[config.mk]
export PLATFORM = asap7
export DESIGN_NAME = script_loader
export DESIGN_NICKNAME = d
export VERILOG_FILES = /design/src/rtl/script_loader_pkg.sv /design/src/rtl/script_loader_ram.sv /design/src/rtl/script_loader.sv
export SDC_FILE = /design/constraint.sdc
export NUM_CORES = 2
export LEC_CHECK = 0
export ABC_AREA = 1
export BUFFER_PORTS_ARGS = -buffer_cell BUFx2_ASAP7_75t_R
export CAP_MARGIN = 20
export CORE_MARGIN = 1
export CORE_UTILIZATION = 40
export CORNER = BC
export DETAILED_ROUTE_END_ITERATION = 10
export SYNTH_ARGS = -nofsm -noshare
export SYNTH_HDL_FRONTEND = slang
export SYNTH_SLANG_ARGS = --single-unit
[constraint.sdc]
# times in ps, capacitances in fF
create_clock -name clk_i -period 280 [get_ports clk_i]
set_clock_uncertainty 5 [all_clocks]
set_input_delay 70 -clock clk_i [delete_from_list [all_inputs] [get_ports clk_i]]
set_output_delay 70 -clock clk_i [all_outputs]
set_load 2 [all_outputs]
[src/rtl/script_loader_pkg.sv]
// Shared constants for the script loader: frame marker, safe end-game word and loader state encodings.
package script_loader_pkg;

    localparam int          DEPTH       = 256;
    localparam int          AW          = 8;
    localparam int          TIMEOUT_DEF = 1_000_000;
    localparam logic [7:0]  HDR         = 8'hA5;
    localparam logic [15:0] END_WORD    = 16'h0014;

    typedef enum logic [7:0] {
        ST_IDLE = 8'h00,
        ST_LEN  = 8'h01,
        ST_DATA = 8'h02,
        ST_CSUM = 8'h03,
        ST_ERR  = 8'h04
    } loader_state_e;

    // An instruction byte address is served only below 2*count; 9-bit compare covers count==128.
    function automatic logic pcInRange(input logic [AW-1:0] pc, input logic [7:0] cnt);
        return {1'b0, pc} < {cnt, 1'b0};
    endfunction

endpackage

[src/rtl/script_loader_ram.sv]
// Script byte RAM: one synchronous write port and a registered 16-bit read of {mem[a+1], mem[a]}.
module script_loader_ram
    import script_loader_pkg::*;
(
    input  logic          clk_i,
    input  logic          rst_i,
    input  logic          we_i,
    input  logic [AW-1:0] waddr_i,
    input  logic [7:0]    wdata_i,
    input  logic          rd_en_i,
    input  logic [AW-1:0] raddr_i,
    output logic [15:0]   rdata_o
);

    logic [7:0]    mem_q [DEPTH];
    logic [15:0]   rdata_q;
    logic [AW-1:0] raddr_hi_d;

    assign raddr_hi_d = raddr_i + AW'(1);

    always_ff @(posedge clk_i) begin
        if (we_i) begin
            mem_q[waddr_i] <= wdata_i;
        end
    end

    // Disabled reads return the end-game word so the controller stops safely.
    always_ff @(posedge clk_i) begin
        if (!rst_i) begin
            rdata_q <= END_WORD;
        end else if (rd_en_i) begin
            rdata_q <= {mem_q[raddr_hi_d], mem_q[raddr_i]};
        end else begin
            rdata_q <= END_WORD;
        end
    end

    assign rdata_o = rdata_q;

endmodule

[src/rtl/script_loader.sv]
// Receives HDR/N/data/CSUM frames from the UART byte stream into the script RAM and serves instructions at pc.
module script_loader
    import script_loader_pkg::*;
#(
    parameter int TIMEOUT = TIMEOUT_DEF
)
(
    input  logic          clk_i,
    input  logic          rst_i,
    input  logic [7:0]    rx_data_i,
    input  logic          rx_valid_i,
    input  logic [AW-1:0] pc_i,
    output logic [15:0]   script_o,
    output logic          loaded_o,
    output logic          busy_o,
    output logic          load_err_o,
    output logic [7:0]    instr_cnt_o
);

    localparam logic [31:0] TMO_LAST = 32'(TIMEOUT - 1);
    localparam logic [7:0]  MAX_N    = 8'(DEPTH / 2);

    loader_state_e state_q;
    logic [7:0]    n_q;
    logic [7:0]    xor_q;
    logic [AW-1:0] wr_addr_q;
    logic [31:0]   tmo_q;
    logic          loaded_q;
    logic          busy_q;
    logic          load_err_q;
    logic [7:0]    instr_cnt_q;

    logic [AW-1:0] last_addr_d;
    logic          we_d;
    logic          rd_en_d;

    assign last_addr_d = AW'({n_q, 1'b0} - 9'd1);
    assign we_d        = (state_q == ST_DATA) && rx_valid_i;
    assign rd_en_d     = loaded_q && !busy_q && pcInRange(pc_i, instr_cnt_q);

    always_ff @(posedge clk_i) begin
        if (!rst_i) begin
            state_q     <= ST_IDLE;
            n_q         <= '0;
            xor_q       <= '0;
            wr_addr_q   <= '0;
            tmo_q       <= '0;
            loaded_q    <= 1'b0;
            busy_q      <= 1'b0;
            load_err_q  <= 1'b0;
            instr_cnt_q <= '0;
        end else begin
            case (state_q)
                ST_IDLE: begin
                    if (rx_valid_i && rx_data_i == HDR) begin
                        state_q    <= ST_LEN;
                        loaded_q   <= 1'b0;
                        load_err_q <= 1'b0;
                        busy_q     <= 1'b1;
                        xor_q      <= '0;
                        tmo_q      <= '0;
                    end
                end
                ST_LEN, ST_DATA, ST_CSUM: begin
                    // A byte arriving on the timeout cycle takes priority and restarts the gap counter.
                    if (rx_valid_i) begin
                        tmo_q <= '0;
                        case (state_q)
                            ST_LEN: begin
                                n_q   <= rx_data_i;
                                xor_q <= rx_data_i;
                                if (rx_data_i > MAX_N) begin
                                    state_q <= ST_ERR;
                                    busy_q  <= 1'b0;
                                end else if (rx_data_i == 8'd0) begin
                                    state_q <= ST_CSUM;
                                end else begin
                                    state_q   <= ST_DATA;
                                    wr_addr_q <= '0;
                                end
                            end
                            ST_DATA: begin
                                xor_q     <= xor_q ^ rx_data_i;
                                wr_addr_q <= wr_addr_q + AW'(1);
                                if (wr_addr_q == last_addr_d) begin
                                    state_q <= ST_CSUM;
                                end
                            end
                            default: begin
                                busy_q <= 1'b0;
                                if (rx_data_i == xor_q) begin
                                    state_q     <= ST_IDLE;
                                    instr_cnt_q <= n_q;
                                    loaded_q    <= 1'b1;
                                end else begin
                                    state_q <= ST_ERR;
                                end
                            end
                        endcase
                    end else if (tmo_q == TMO_LAST) begin
                        state_q <= ST_ERR;
                        busy_q  <= 1'b0;
                    end else begin
                        tmo_q <= tmo_q + 32'd1;
                    end
                end
                ST_ERR: begin
                    state_q     <= ST_IDLE;
                    load_err_q  <= 1'b1;
                    instr_cnt_q <= '0;
                    loaded_q    <= 1'b0;
                    busy_q      <= 1'b0;
                end
                default: begin
                    state_q <= ST_IDLE;
                end
            endcase
        end
    end

    script_loader_ram u_ram (
        .clk_i   (clk_i),
        .rst_i   (rst_i),
        .we_i    (we_d),
        .waddr_i (wr_addr_q),
        .wdata_i (rx_data_i),
        .rd_en_i (rd_en_d),
        .raddr_i (pc_i),
        .rdata_o (script_o)
    );

    assign loaded_o    = loaded_q;
    assign busy_o      = busy_q;
    assign load_err_o  = load_err_q;
    assign instr_cnt_o = instr_cnt_q;

endmodule
[asap7_excerpts/config.mk]
# Excerpt of asap7/config.mk
# The design's config.mk overrides what is set with ?=.
export DONT_USE_CELLS          = *x1p*_ASAP7* *xp*_ASAP7*
export DONT_USE_CELLS          += SDF* ICG*
export IO_PLACER_H             ?= M4
export IO_PLACER_V             ?= M5
export PLACE_DENSITY ?= 0.60
export MIN_ROUTING_LAYER       ?= M2
export MIN_CLK_ROUTING_LAYER   ?= M4
export MAX_ROUTING_LAYER       ?= M7
[asap7_excerpts/tech.lef]
# Excerpt of asap7/lef/asap7_tech_1x_201209.lef
LAYER M1
  TYPE ROUTING ;
  DIRECTION VERTICAL ;
  PITCH 0.036 ;
  WIDTH 0.018 ;
END M1
LAYER M2
  TYPE ROUTING ;
  DIRECTION HORIZONTAL ;
  WIDTH 0.018 ;
  PITCH 0.045 0.036 ;
END M2
LAYER M3
  TYPE ROUTING ;
  DIRECTION VERTICAL ;
  PITCH 0.036 ;
  WIDTH 0.018 ;
END M3
LAYER M4
  TYPE ROUTING ;
  DIRECTION HORIZONTAL ;
  PITCH 0.048 ;
  WIDTH 0.024 ;
END M4
LAYER M5
  TYPE ROUTING ;
  DIRECTION VERTICAL ;
  PITCH 0.048 ;
  WIDTH 0.024 ;
END M5
LAYER M6
  TYPE ROUTING ;
  DIRECTION HORIZONTAL ;
  PITCH 0.064 ;
  WIDTH 0.032 ;
END M6
LAYER M7
  TYPE ROUTING ;
  DIRECTION VERTICAL ;
  PITCH 0.064 ;
  WIDTH 0.032 ;
  TYPE ROUTING ;
  DIRECTION VERTICAL ;
END M7
# Excerpt of asap7/lef/asap7sc7p5t_28_R_1x_220121a.lef
SITE asap7sc7p5t
  CLASS CORE ;
  SIZE 0.054 BY 0.270 ;
END asap7sc7p5t
[asap7_excerpts/setRC.tcl]
# Excerpt of asap7/setRC.tcl
# kohm/um and fF/um, for estimates until the routed wires are extracted.
set_layer_rc -layer M2 -resistance 4.62311E-02 -capacitance 1.84542E-01
set_layer_rc -layer M3 -resistance 3.63251E-02 -capacitance 1.53955E-01
set_layer_rc -layer M4 -resistance 2.03083E-02 -capacitance 1.89434E-01
set_layer_rc -layer M5 -resistance 1.93005E-02 -capacitance 1.71593E-01
set_layer_rc -layer M6 -resistance 1.18619E-02 -capacitance 1.76146E-01
set_layer_rc -layer M7 -resistance 1.25311E-02 -capacitance 1.47030E-01
set_wire_rc -signal -resistance 3.23151E-02 -capacitance 1.73323E-01
set_wire_rc -clock -resistance 5.13971E-02 -capacitance 1.44549E-01
[asap7_excerpts/cells.lib]
/* Excerpt of the cell library that the flow read, with its values unchanged. It holds, for a
   selection of cell families, the type with the most total area after synthesis. Some cells of the
   worst setup path after layout are included. Some of that path's arcs have their delay table, with
   only the index points near the path's slews and loads. Further tables are examples, with their
   first few index points only. All files have the units and conditions of the first. Everything
   else is left out. */
/* asap7/lib/NLDM/asap7sc7p5t_AO_RVT_FF_nldm_211120.lib.gz */
library (asap7sc7p5t_AO_RVT_FF_nldm_211120) {
  delay_model : table_lookup;
  capacitive_load_unit (1,ff);
  leakage_power_unit : "1pW";
  time_unit : "1ps";
  voltage_unit : "1V";
  nom_temperature : 0;
  nom_voltage : 0.77;
  operating_conditions (PVT_0P77V_0C) {
    process : 1;
    temperature : 0;
    voltage : 0.77;
  }
  lu_table_template (delay_template_7x7_x1) {
    variable_1 : input_net_transition;
    variable_2 : total_output_net_capacitance;
  }
  cell (AOI21x1_ASAP7_75t_R) {
    area : 0.11664;
    leakage_power () {
      value : 80.7926;
    }
    pin (Y) {
      direction : output;
      function : "(!A1 * !B) + (!A2 * !B)";
      timing () {
        related_pin : "A2";
        timing_sense : negative_unate;
        timing_type : combinational;
        cell_rise (delay_template_7x7_x1) {
          index_1 ("10, 20, 40");
          index_2 ("1.44, 2.88, 5.76");
          values ( \
            "10.6628, 14.3608, 21.6687", \
            "12.7651, 16.7629, 24.143", \
            "15.8286, 20.4805, 28.7235" \
          );
        }
      }
    }
    pin (A1) {
      direction : input;
      capacitance : 1.23979;
      rise_capacitance : 1.22328;
      fall_capacitance : 1.23979;
    }
    pin (A2) {
      direction : input;
      capacitance : 1.08977;
      rise_capacitance : 1.08884;
      fall_capacitance : 1.08977;
    }
    pin (B) {
      direction : input;
      capacitance : 1.24162;
      rise_capacitance : 1.24162;
      fall_capacitance : 1.23913;
    }
  }
}
/* asap7/lib/NLDM/asap7sc7p5t_INVBUF_RVT_FF_nldm_220122.lib.gz */
library (asap7sc7p5t_INVBUF_RVT_FF_nldm_211120) {
  lu_table_template (delay_template_7x7_x1) {
    variable_1 : input_net_transition;
    variable_2 : total_output_net_capacitance;
  }
  cell (BUFx6f_ASAP7_75t_R) {
    area : 0.1458;
    pin (Y) {
      direction : output;
      function : "A";
      timing () {
        related_pin : "A";
        timing_sense : positive_unate;
        timing_type : combinational;
        cell_fall (delay_template_7x7_x1) {
          index_1 ("20, 40, 80, 160");
          index_2 ("5.76, 11.52, 23.04");
          values ( \
            "18.0847, 20.795, 25.6444", \
            "22.59, 25.426, 30.38", \
            "28.9333, 31.9833, 37.1106", \
            "37.8226, 41.1084, 46.4533" \
          );
        }
      }
    }
    pin (A) {
      direction : input;
      capacitance : 1.33316;
      rise_capacitance : 1.33316;
      fall_capacitance : 1.32962;
    }
  }
  cell (INVx6_ASAP7_75t_R) {
    area : 0.11664;
    pin (Y) {
      direction : output;
      function : "!A";
      timing () {
        related_pin : "A";
        timing_sense : negative_unate;
        timing_type : combinational;
        cell_fall (delay_template_7x7_x1) {
          index_1 ("5, 10, 20");
          index_2 ("11.52, 23.04, 46.08");
          values ( \
            "7.54558, 12.1706, 21.2381", \
            "9.11547, 13.6997, 22.7737", \
            "11.6861, 16.925, 26.0873" \
          );
        }
      }
    }
    pin (A) {
      direction : input;
      capacitance : 3.86653;
      rise_capacitance : 3.86653;
      fall_capacitance : 3.86425;
    }
  }
}
/* asap7/lib/NLDM/asap7sc7p5t_OA_RVT_FF_nldm_211120.lib.gz */
library (asap7sc7p5t_OA_RVT_FF_nldm_211120) {
  lu_table_template (delay_template_7x7_x1) {
    variable_1 : input_net_transition;
    variable_2 : total_output_net_capacitance;
  }
  cell (OAI21x1_ASAP7_75t_R) {
    area : 0.11664;
    leakage_power () {
      value : 91.5746;
    }
    pin (Y) {
      direction : output;
      function : "(!A1 * !A2) + (!B)";
      timing () {
        related_pin : "A1";
        timing_sense : negative_unate;
        timing_type : combinational;
        cell_rise (delay_template_7x7_x1) {
          index_1 ("10, 20, 40");
          index_2 ("1.44, 2.88");
          values ( \
            "11.0154, 14.7337", \
            "13.9745, 17.9575", \
            "18.0923, 23.2044" \
          );
        }
      }
      timing () {
        related_pin : "A2";
        timing_sense : negative_unate;
        timing_type : combinational;
        cell_fall (delay_template_7x7_x1) {
          index_1 ("5, 10, 20");
          index_2 ("2.88, 5.76");
          values ( \
            "10.5357, 16.291", \
            "11.5487, 17.3292", \
            "13.3661, 19.3591" \
          );
        }
      }
    }
    pin (A1) {
      direction : input;
      capacitance : 1.23921;
      rise_capacitance : 1.23921;
      fall_capacitance : 1.22492;
    }
    pin (A2) {
      direction : input;
      capacitance : 1.07892;
      rise_capacitance : 1.07761;
      fall_capacitance : 1.07892;
    }
    pin (B) {
      direction : input;
      capacitance : 1.37889;
      rise_capacitance : 1.37827;
      fall_capacitance : 1.37889;
    }
  }
}
/* asap7/lib/NLDM/asap7sc7p5t_SIMPLE_RVT_FF_nldm_211120.lib.gz */
library (asap7sc7p5t_SIMPLE_RVT_FF_nldm_250407) {
  lu_table_template (delay_template_7x7) {
    variable_1 : input_net_transition;
    variable_2 : total_output_net_capacitance;
  }
  power_lut_template (power_template_7x7) {
    variable_1 : input_transition_time;
    variable_2 : total_output_net_capacitance;
  }
  cell (NOR2x1_ASAP7_75t_R) {
    area : 0.08748;
    cell_leakage_power : 45.8729;
    leakage_power () {
      value : 45.8729;
    }
    pin (Y) {
      direction : output;
      function : "(!A * !B)";
      timing () {
        related_pin : "A";
        timing_sense : negative_unate;
        timing_type : combinational;
        cell_rise (delay_template_7x7) {
          index_1 ("10, 20, 40");
          index_2 ("0.72, 1.44");
          values ( \
            "8.09743, 10.0696", \
            "9.68593, 12.0373", \
            "11.8207, 14.7139" \
          );
        }
        cell_fall (delay_template_7x7) {
          index_1 ("10, 20, 40");
          index_2 ("1.44, 2.88, 5.76");
          values ( \
            "10.2766, 13.7406, 20.5226", \
            "13.0528, 16.8839, 23.7075", \
            "16.8677, 21.8466, 29.9675" \
          );
        }
      }
      internal_power () {
        related_pin : "B";
        rise_power (power_template_7x7) {
          index_1 ("5, 10");
          index_2 ("0.72, 1.44");
          values ( \
            "0.582777, 0.596245", \
            "0.567803, 0.578972" \
          );
        }
      }
    }
    pin (A) {
      direction : input;
      capacitance : 1.08944;
      rise_capacitance : 1.05275;
      fall_capacitance : 1.08944;
    }
    pin (B) {
      direction : input;
      capacitance : 1.10419;
      rise_capacitance : 1.10419;
      fall_capacitance : 1.10223;
    }
  }
}
/* asap7/lib/NLDM/asap7sc7p5t_SEQ_RVT_FF_nldm_220123.lib */
library (asap7sc7p5t_SEQ_RVT_FF_nldm_220123) {
  power_lut_template (passive_power_template_7x1) {
    variable_1 : input_transition_time;
  }
  cell (DFFHQNx1_ASAP7_75t_R) {
    area : 0.2916;
    leakage_power () {
      value : 150.698;
    }
    pin (QN) {
      direction : output;
      function : "IQN";
    }
    pin (CLK) {
      direction : input;
      capacitance : 0.52201;
      rise_capacitance : 0.517449;
      fall_capacitance : 0.52201;
      internal_power () {
        when : "(!D * !QN)";
        fall_power (passive_power_template_7x1) {
          index_1 ("5, 10");
          values ( \
            "0.729938, 0.724046" \
          );
        }
      }
    }
    pin (D) {
      direction : input;
      capacitance : 0.62135;
      rise_capacitance : 0.62135;
      fall_capacitance : 0.619256;
    }
    ff (IQN,IQNN) {
      clocked_on : "CLK";
      next_state : "!D";
    }
  }
}
======== Word-level counts from Yosys, hierarchy flattened ========
Memories as Yosys holds them, arrays and structs flattened. A register that Yosys moved wholly into a read port is not among the register bits.
Cells that the tools add are included.
storage, ports and cells
  bits in registers ....................... 75
  bits in writable memories ............... 2048
  output and inout port bits .............. 27
  memories kept ........................... 1
memory list
  memory       depth  width  rd ports  clocked after memory_dff  wr ports  RTL line                 text
  u_ram.mem_q  256    8      2         2                         1         script_loader_ram.sv:15  logic [7:0] mem_q [DEPTH];
operators by class
  add/subtract/negate cells ............... 4
  magnitude comparators ................... 2
  equality and inequality tests ........... 20
  mux-type cells .......................... 38
  bitwise gates (word level) .............. 1
  reductions and logical operators ........ 26
operator list
  cell                                                                count
  32-bit 2-to-1 mux                                                   3
  8-bit one-hot mux with 2 select lines                               6
  8-bit 2-to-1 mux                                                    11
  32-bit one-hot mux with 2 select lines                              1
  32-bit by 1-bit adder with 32-bit output, second input constant     1
  32-bit by 20-bit == test with 1-bit output, second input constant   1
  8-bit by 1-bit adder with 8-bit output, second input constant       2
  8-bit by 2-bit == test with 1-bit output, second input constant     2
  8-bit == test                                                       2
  8-bit zero test                                                     2
  5-bit AND reduction                                                 3
  2-bit inequality test, second input constant                        6
  3-bit inequality test, second input constant                        4
  1-bit 2-to-1 mux                                                    11
  8-bit by 9-bit less-than comparator with 1-bit output               1
  3-bit AND reduction                                                 3
  8-bit by 1-bit == test with 1-bit output, second input constant     1
  8-bit by 3-bit == test with 1-bit output, second input constant     1
  8-bit == test, second input constant                                1
  8-bit greater-than comparator, second input constant                1
  4-bit inequality test, second input constant                        2
  4-bit AND reduction                                                 2
  2-bit nonzero test                                                  4
  8-bit by 1-bit subtractor with 8-bit output, second input constant  1
  10 further kinds                                                    19

======== Depth between registers and ports, before layout ========
  depth after elaboration ................. 6
  depth in mapped cells ................... 14
  mapped depth without buffers ............ 11

======== By module ========
From an unflattened synthesis, not the netlist that was laid out.
unflattened totals
  cells, all modules ...................... 17241
  area total of the unflattened synthesis .. 1979.833 um^2
by module, submodules not included
  module             instances  cells an instance  area each (um^2)  sequential area each (um^2)
  script_loader_ram  1          16580              1903.259          601.862
  script_loader      1          661                76.574            20.412

======== Worst setup path after synthesis ========
OpenSTA, ideal clock, no wires.
  kind .................................... input to register
  from .................................... in rx_data_i[2]
  to ...................................... reg wr_addr_q[0]
  library setup time ...................... 15.2 ps
  arrival ................................. 267.7 ps
  path slack .............................. -8.0 ps
  stages on the path ...................... 10
  buffers on the path ..................... 1
  cell sequence ........................... BUFx2 > INVx2 > AND4x1 > AND4x1 > AND3x1 > NOR2x1 > NAND2x1 > INVx1 > AO21x1 > NOR2x1
on the way
  longest elaborated chain between the ends .. 3
  elaborated cells between the ends (all ways) .. 5
RTL lines
  item                                                                     RTL line                                  text
  start, declared                                                          script_loader.sv:10                       input logic [7:0] rx_data_i,
  8-bit greater-than comparator / 8-bit zero test (equally long branches)  script_loader.sv:72, script_loader.sv:75
  2-bit inequality test (no source line)                                   --
  5-bit AND reduction (no source line) *                                   --
  end signal, assigned                                                     script_loader.sv:84                       wr_addr_q <= wr_addr_q + AW'(1);
  end, declared                                                            script_loader.sv:26                       logic [AW-1:0] wr_addr_q;
Mark *: on every way between the ends. The rest lies on a longest branch, timed or not.
A chain may end at the register's enable or synchronous reset.

======== Worst setup path after layout ========
  from .................................... in pc_i[0]
  to ...................................... reg u_ram.rdata_q[5], in the netlist u_ram.rdata_o[5] (read register of u_ram.mem_q)
on the way
  longest elaborated chain between the ends .. 4
RTL lines
  item                                                   RTL line                 text
  start, declared                                        script_loader.sv:12      input logic [AW-1:0] pc_i,
  8-bit by 9-bit less-than comparator with 1-bit output  script_loader_pkg.sv:20  return {1'b0, pc} < {cnt, 1'b0};
  1-bit logical AND                                      script_loader.sv:39      assign rd_en_d = loaded_q && !busy_q && pcInRange(pc_i, instr_cnt_q);
  2-bit AND reduction (no source line)                   --
  1-bit zero test (no source line)                       --
  end, declared                                          script_loader_ram.sv:16  logic [15:0] rdata_q;
Parallel ways exist; a longest one is shown, timed or not.

======== Cells and area after synthesis, for the excerpt's cell types ========
instances and area
  library cell      count  area (um^2)
  DFFHQNx1          2134   622.274
  NOR2x1            2431   212.664
  AOI21x1           1526   177.993
  OAI21x1           1426   166.329
  BUFx6f            31     4.520
  other types (39)  8478   745.111
  total             16026  1928.890

======== Worst setup path after layout, arc by arc ========
Extracted parasitics: loads include the wires, and delays are computed at the effective capacitance, not at the whole load.
start of the path
  kind .................................... input to register
  arrival at the input port ............... 70.0 ps
arc by arc
  library cell  pins     edge in and out  wire delay to the input (ps)  input transition (ps)  fanout  output load (fF)  cell delay (ps)  output arrival (ps)
  BUFx8         A -> Y   rise -> rise     0.1                           0.3                    6       12.30             15.6             85.7
  BUFx6f        A -> Y   rise -> rise     6.8                           27.2                   5       7.38              18.8             111.3
  INVx6         A -> Y   rise -> fall     0.8                           11.9                   10      22.17             9.4              121.5
  BUFx6f        A -> Y   fall -> fall     7.7                           33.8                   6       13.53             22.8             152.0
  BUFx6f        A -> Y   fall -> fall     4.1                           21.5                   20      22.46             19.0             175.1
  BUFx6f        A -> Y   fall -> fall     16.9                          56.6                   12      11.61             25.9             217.9
  AO21x1        A1 -> Y  fall -> fall     5.3                           23.2                   1       0.69              19.2             242.4
  AO21x1        B -> Y   fall -> fall     0.1                           8.5                    1       1.21              17.2             259.7
  AOI21x1       A2 -> Y  fall -> rise     0.1                           10.6                   1       1.64              11.2             271.0
  OAI21x1       A2 -> Y  rise -> fall     0.3                           17.2                   1       3.58              14.0             285.3
  AOI21x1       A2 -> Y  fall -> rise     0.9                           29.6                   1       2.62              17.6             303.9
  NOR2x1        A -> Y   rise -> fall     0.6                           29.2                   1       2.25              17.1             321.5
  OAI21x1       A1 -> Y  fall -> rise     0.4                           20.0                   1       1.48              14.0             336.0
  NOR2x1        B -> Y   rise -> fall     0.2                           17.4                   1       4.51              18.0             354.2
  NOR2x1        A -> Y   fall -> rise     1.5                           33.5                   1       0.71              11.1             366.8
end of the path
  arrival ................................. 366.8 ps
  required time ........................... 369.5 ps
  path slack .............................. 2.6 ps

==> results by group <==
Synthesis
  • Avg Synthesized Cell Area: about 0.12 um^2
  • Largest family of logic cells by synthesized area: compound AO/OA/AOI/OAI gates
  • Seq/Total Area, Yosys: 0.3226
  • Simple-gate share of the synthesized area: 0.2106
  • Synth top area cells: DFFHQNx1, NOR2x1, AOI21x1
  • XOR/XNOR Fraction of Synth Area: 0.002744
  • Distinct cells, synth: 44
  • Flops & latches, synth: around 2.1k
  • Compound-gate portion of the synthesized area: 0.3787
  • Adder-cell area share of the yosys netlist: 0.0001361
  • Syn Nets: 16.05k
  • Synth warn: 1
  • Yosys top cell by area: DFFHQNx1
  • Synth async-reset ratio: 0
  • Post-synthesis cell count: between 15k and 20k
  • Post-Syn Area: roughly 1900 um^2
  • Yosys top cell area share: 0.3226
  • Predominant post-synthesis flop cell: DFFHQNx1

GRT
  • Overflow left after global routing: 0
  • First-pass GRT wire length: 83020 um
  • Vias in the first global route: 122.5k
  • Global Route Usage Sum: 0.1341
  • Pin count of the biggest net entering global routing: 58

Routing
  • Initial DRC count: between 2k and 3k
  • DRT antenna net count: 0
  • Via count: roughly 150k
  • Vias per cell: 8.634
  • Drt wl/cell: around 3.4 um
  • Drt drc: 0
  • DR pass1 iterations: 8
  • Post-Route WL: 59340 um

Place
  • Dpl ws: -87.12 ps
  • Number of port buffers: 45
  • Dpl hpwl: about 44000 um
  • Post-place instance area: 2025 um^2
  • Gpl congestion: 0.6276

STA
  • RSZ-0062 raised after global routing: yes
  • Worst slew pin tran: approximately 280 ps
  • Final setup fails: 0
  • Worst slew margin: 0.1214
  • Minimum clock period: about 280 ps
  • Fin crit share: 0.9906
  • Slack of the critical path: about 2.6 ps
  • Max Clk Rate: approximately 3.6 GHz
  • Slew Viols, Final: 0
  • Fin. Hold Viols: 0

Clock network
  • Num CTS Buffers: approximately 120
  • CTS Buffer Depth: 4
  • H-tree depth: 3
  • Root Driver: BUFx16f
  • Worst-path clk slew: between 15 and 20 ps
  • Worst-skew pair later-pin latency: approximately 120 ps
  • Clock Sink Count: about 2.1k
  • TritonCTS clock tree: done

Critical path
  • CP Launch Type: input port
  • Critical R2R Launch: state_q[1]$_SDFFE_PN0P_
  • Critical Path RT: roughly 370 ps
  • Crit-path max FO: 20
  • Worst setup path start: pc_i[0]
  • Arr. time, crit path: between 300 and 400 ps
  • Critical path class: input port to flop
  • CP Capture Type: flop

Power and ir drop
  • Sw Ratio: 0.2716
  • Power share of the sequential group: 0.407
  • Comb power frac: 0.167
  • Worst IR drop on VDD: approximately 9.5 mV
  • NetSw: about 7.7 mW
  • Int Pwr: 20.55 mW
  • P per Cell Area: around 13000 nW/um^2
  • P_leak: approximately 1400 nW
  • Design Power: roughly 28 mW
  • Power share of the clock group: 0.426

Job
  • Max-Cap Viols: 0

Finish
  • Total Nets Final: 16.40k
  • Final Cell Area: about 2100 um^2
  • Area grow syn2layout: 8.909%
  • Antenna cells: 0
  • Proportion of layout cells with a drive suffix above 1: 0.2075

Die
  • Standard-cell rows: 256
  • Io pins: 46
  • Die Footprint: 5104 um^2
  • Core Area: 4796 um^2
  • Die Span Y: around 71 um
  • Starting Density: 0.4022
  • Width of the die: 71.44 um

Worst hold path
  • Min-delay worst type: input port to flop
  • Hold Path Origin: rx_data_i[4]

Outcome
  • Status: completed
[layout make-up]
type / instances / area (um^2)
multi-input combinational: 11298 / 1143
sequential: 2134 / 622.5
timing repair buffer: 1656 / 189.0
clock buffer: 195 / 68.60
fill: 24055 / 2696
clock inverter: 32 / 3.587
tap: 770 / 22.45
inverter: 1169 / 51.92
[state kept, by name, indices dropped and copies added, names as in the netlist, 3 cells and up]
register,flops
state_q,3
tmo_q,32
wr_addr_q,8
n_q,8
instr_cnt_o,8
u_ram.mem_q,2048
u_ram.rdata_o,16
xor_q,8
[cell usage in the layout (no fill, tap or decap), types with 11 or more instances in the layout]
cell	count
AND2x2	84
AND2x4	19
AND3x1	133
AO21x1	2006
AO22x1	18
AOI211x1	11
AOI21x1	1526
AOI22x1	371
BUFx12	24
BUFx2	44
BUFx24	130
BUFx3	857
BUFx4f	21
BUFx6f	759
DFFHQNx1	2120
DFFHQNx2	14
INVx1	1139
INVx2	15
INVx3	28
NAND2x1	1556
NAND2x2	61
NAND3x1	81
NOR2x1	2429
NOR3x1	39
OA21x2	1259
OAI21x1	1426
OAI22x1	144
OR3x1	23
OR4x1	27
XOR2x2	23
[cell families (layout without fill, tap and decap cells)]
kind of cell               count (synthesis)  after routing
buffers and inverters                   2595           3052
xor gates and xnor gates                  33             33
adders and majority gates                  2              2
and+or+nand+nor                         4481           4482
AOI/OAI and AO/OA                       6781           6781
DFF                                     2134           2134
[worst max-delay path, cell delays in order]
cell	delay, ps
BUFx8	16
BUFx6f	19
INVx6	9
BUFx6f	23
BUFx6f	19
BUFx6f	26
AO21x1	19
AO21x1	17
AOI21x1	11
OAI21x1	14
AOI21x1	18
NOR2x1	17
OAI21x1	14
NOR2x1	18
NOR2x1	11
[worst paths after layout]
path,cells past startpoint,slack [ps],to
max,15,3,u_ram.rdata_o[5]$_SDFF_PN0_
min,4,22,u_ram.mem_q[146][4]$_DFFE_PP_
max reg2reg,9,3,u_ram.mem_q[195][1]$_DFFE_PP_
min reg2reg,1,38,n_q[7]$_SDFFE_PN0P_
[per-layer routing]
metal	up-vias	GRT usage	wire, um
M4	547	0.03330	7005
M7	-	0	0
M6	0	0	1
M1	54009	-	-
M2	85024	0.3324	22920
M5	6	0.01535	961
M3	9378	0.2704	28460
[through the flow]
step,util,cells,TNS [ps],hold WS (ps)
3_3_place_gp,0.4222,16993,-2209,37.00
3_5_place_dp,0.4222,16993,-2098,36.78
4_1_cts,0.4379,17253,-242.4,0.8110
2_1_floorplan,-,16026,-1.146,35.58
5_1_grt,0.4380,17254,-26.37,15.24
6_report,0.4380,17254,0,22.00
[cell usage after synthesis, types with 2 or more instances]
master and number:
AND2x2 86, AND2x4 18, AND3x1 136, AND4x1 7, AND5x1 4, AO21x1 2006, AO21x2 2, AO22x1 18
AOI211x1 11, AOI21x1 1526, AOI22x1 371, BUFx12f 3, BUFx2 1040, BUFx3 296, BUFx4 26, BUFx4f 15
BUFx5 14, BUFx6f 31, DFFHQNx1 2134, INVx1 1163, INVx2 6, MAJx2 2, NAND2x1 1558, NAND2x2 58
NAND3x1 81, NOR2x1 2431, NOR2x2 2, NOR3x1 39, OA211x2 5, OA21x2 1259, OA22x2 10, OAI21x1 1426
OAI22x1 144, OR2x2 8, OR3x1 23, OR4x1 27, OR5x1 2, XNOR2x2 10, XOR2x2 23
[power groups by stage]
stage / clock, mW / combinational [mW] / sequential, mW
global placement: 0 / 4.64 / 11.9
CTS: 12.0 / 4.67 / 11.5
global route: 12.4 / 4.84 / 11.5
finish: 12.0 / 4.71 / 11.5
floorplan: 0 / 3.44 / 11.9
detailed placement: 0 / 4.65 / 11.9
[repair_timing]
item	4_1_cts	5_1_grt
resized for setup	44	9
gates cloned	0	1
hold endpoints to repair	224	0
pin swaps	1	4
setup buffers	10	0
endpoints found under the setup margin	24	82
hold buffers	23	0
(Power assumes the default switching activity.)
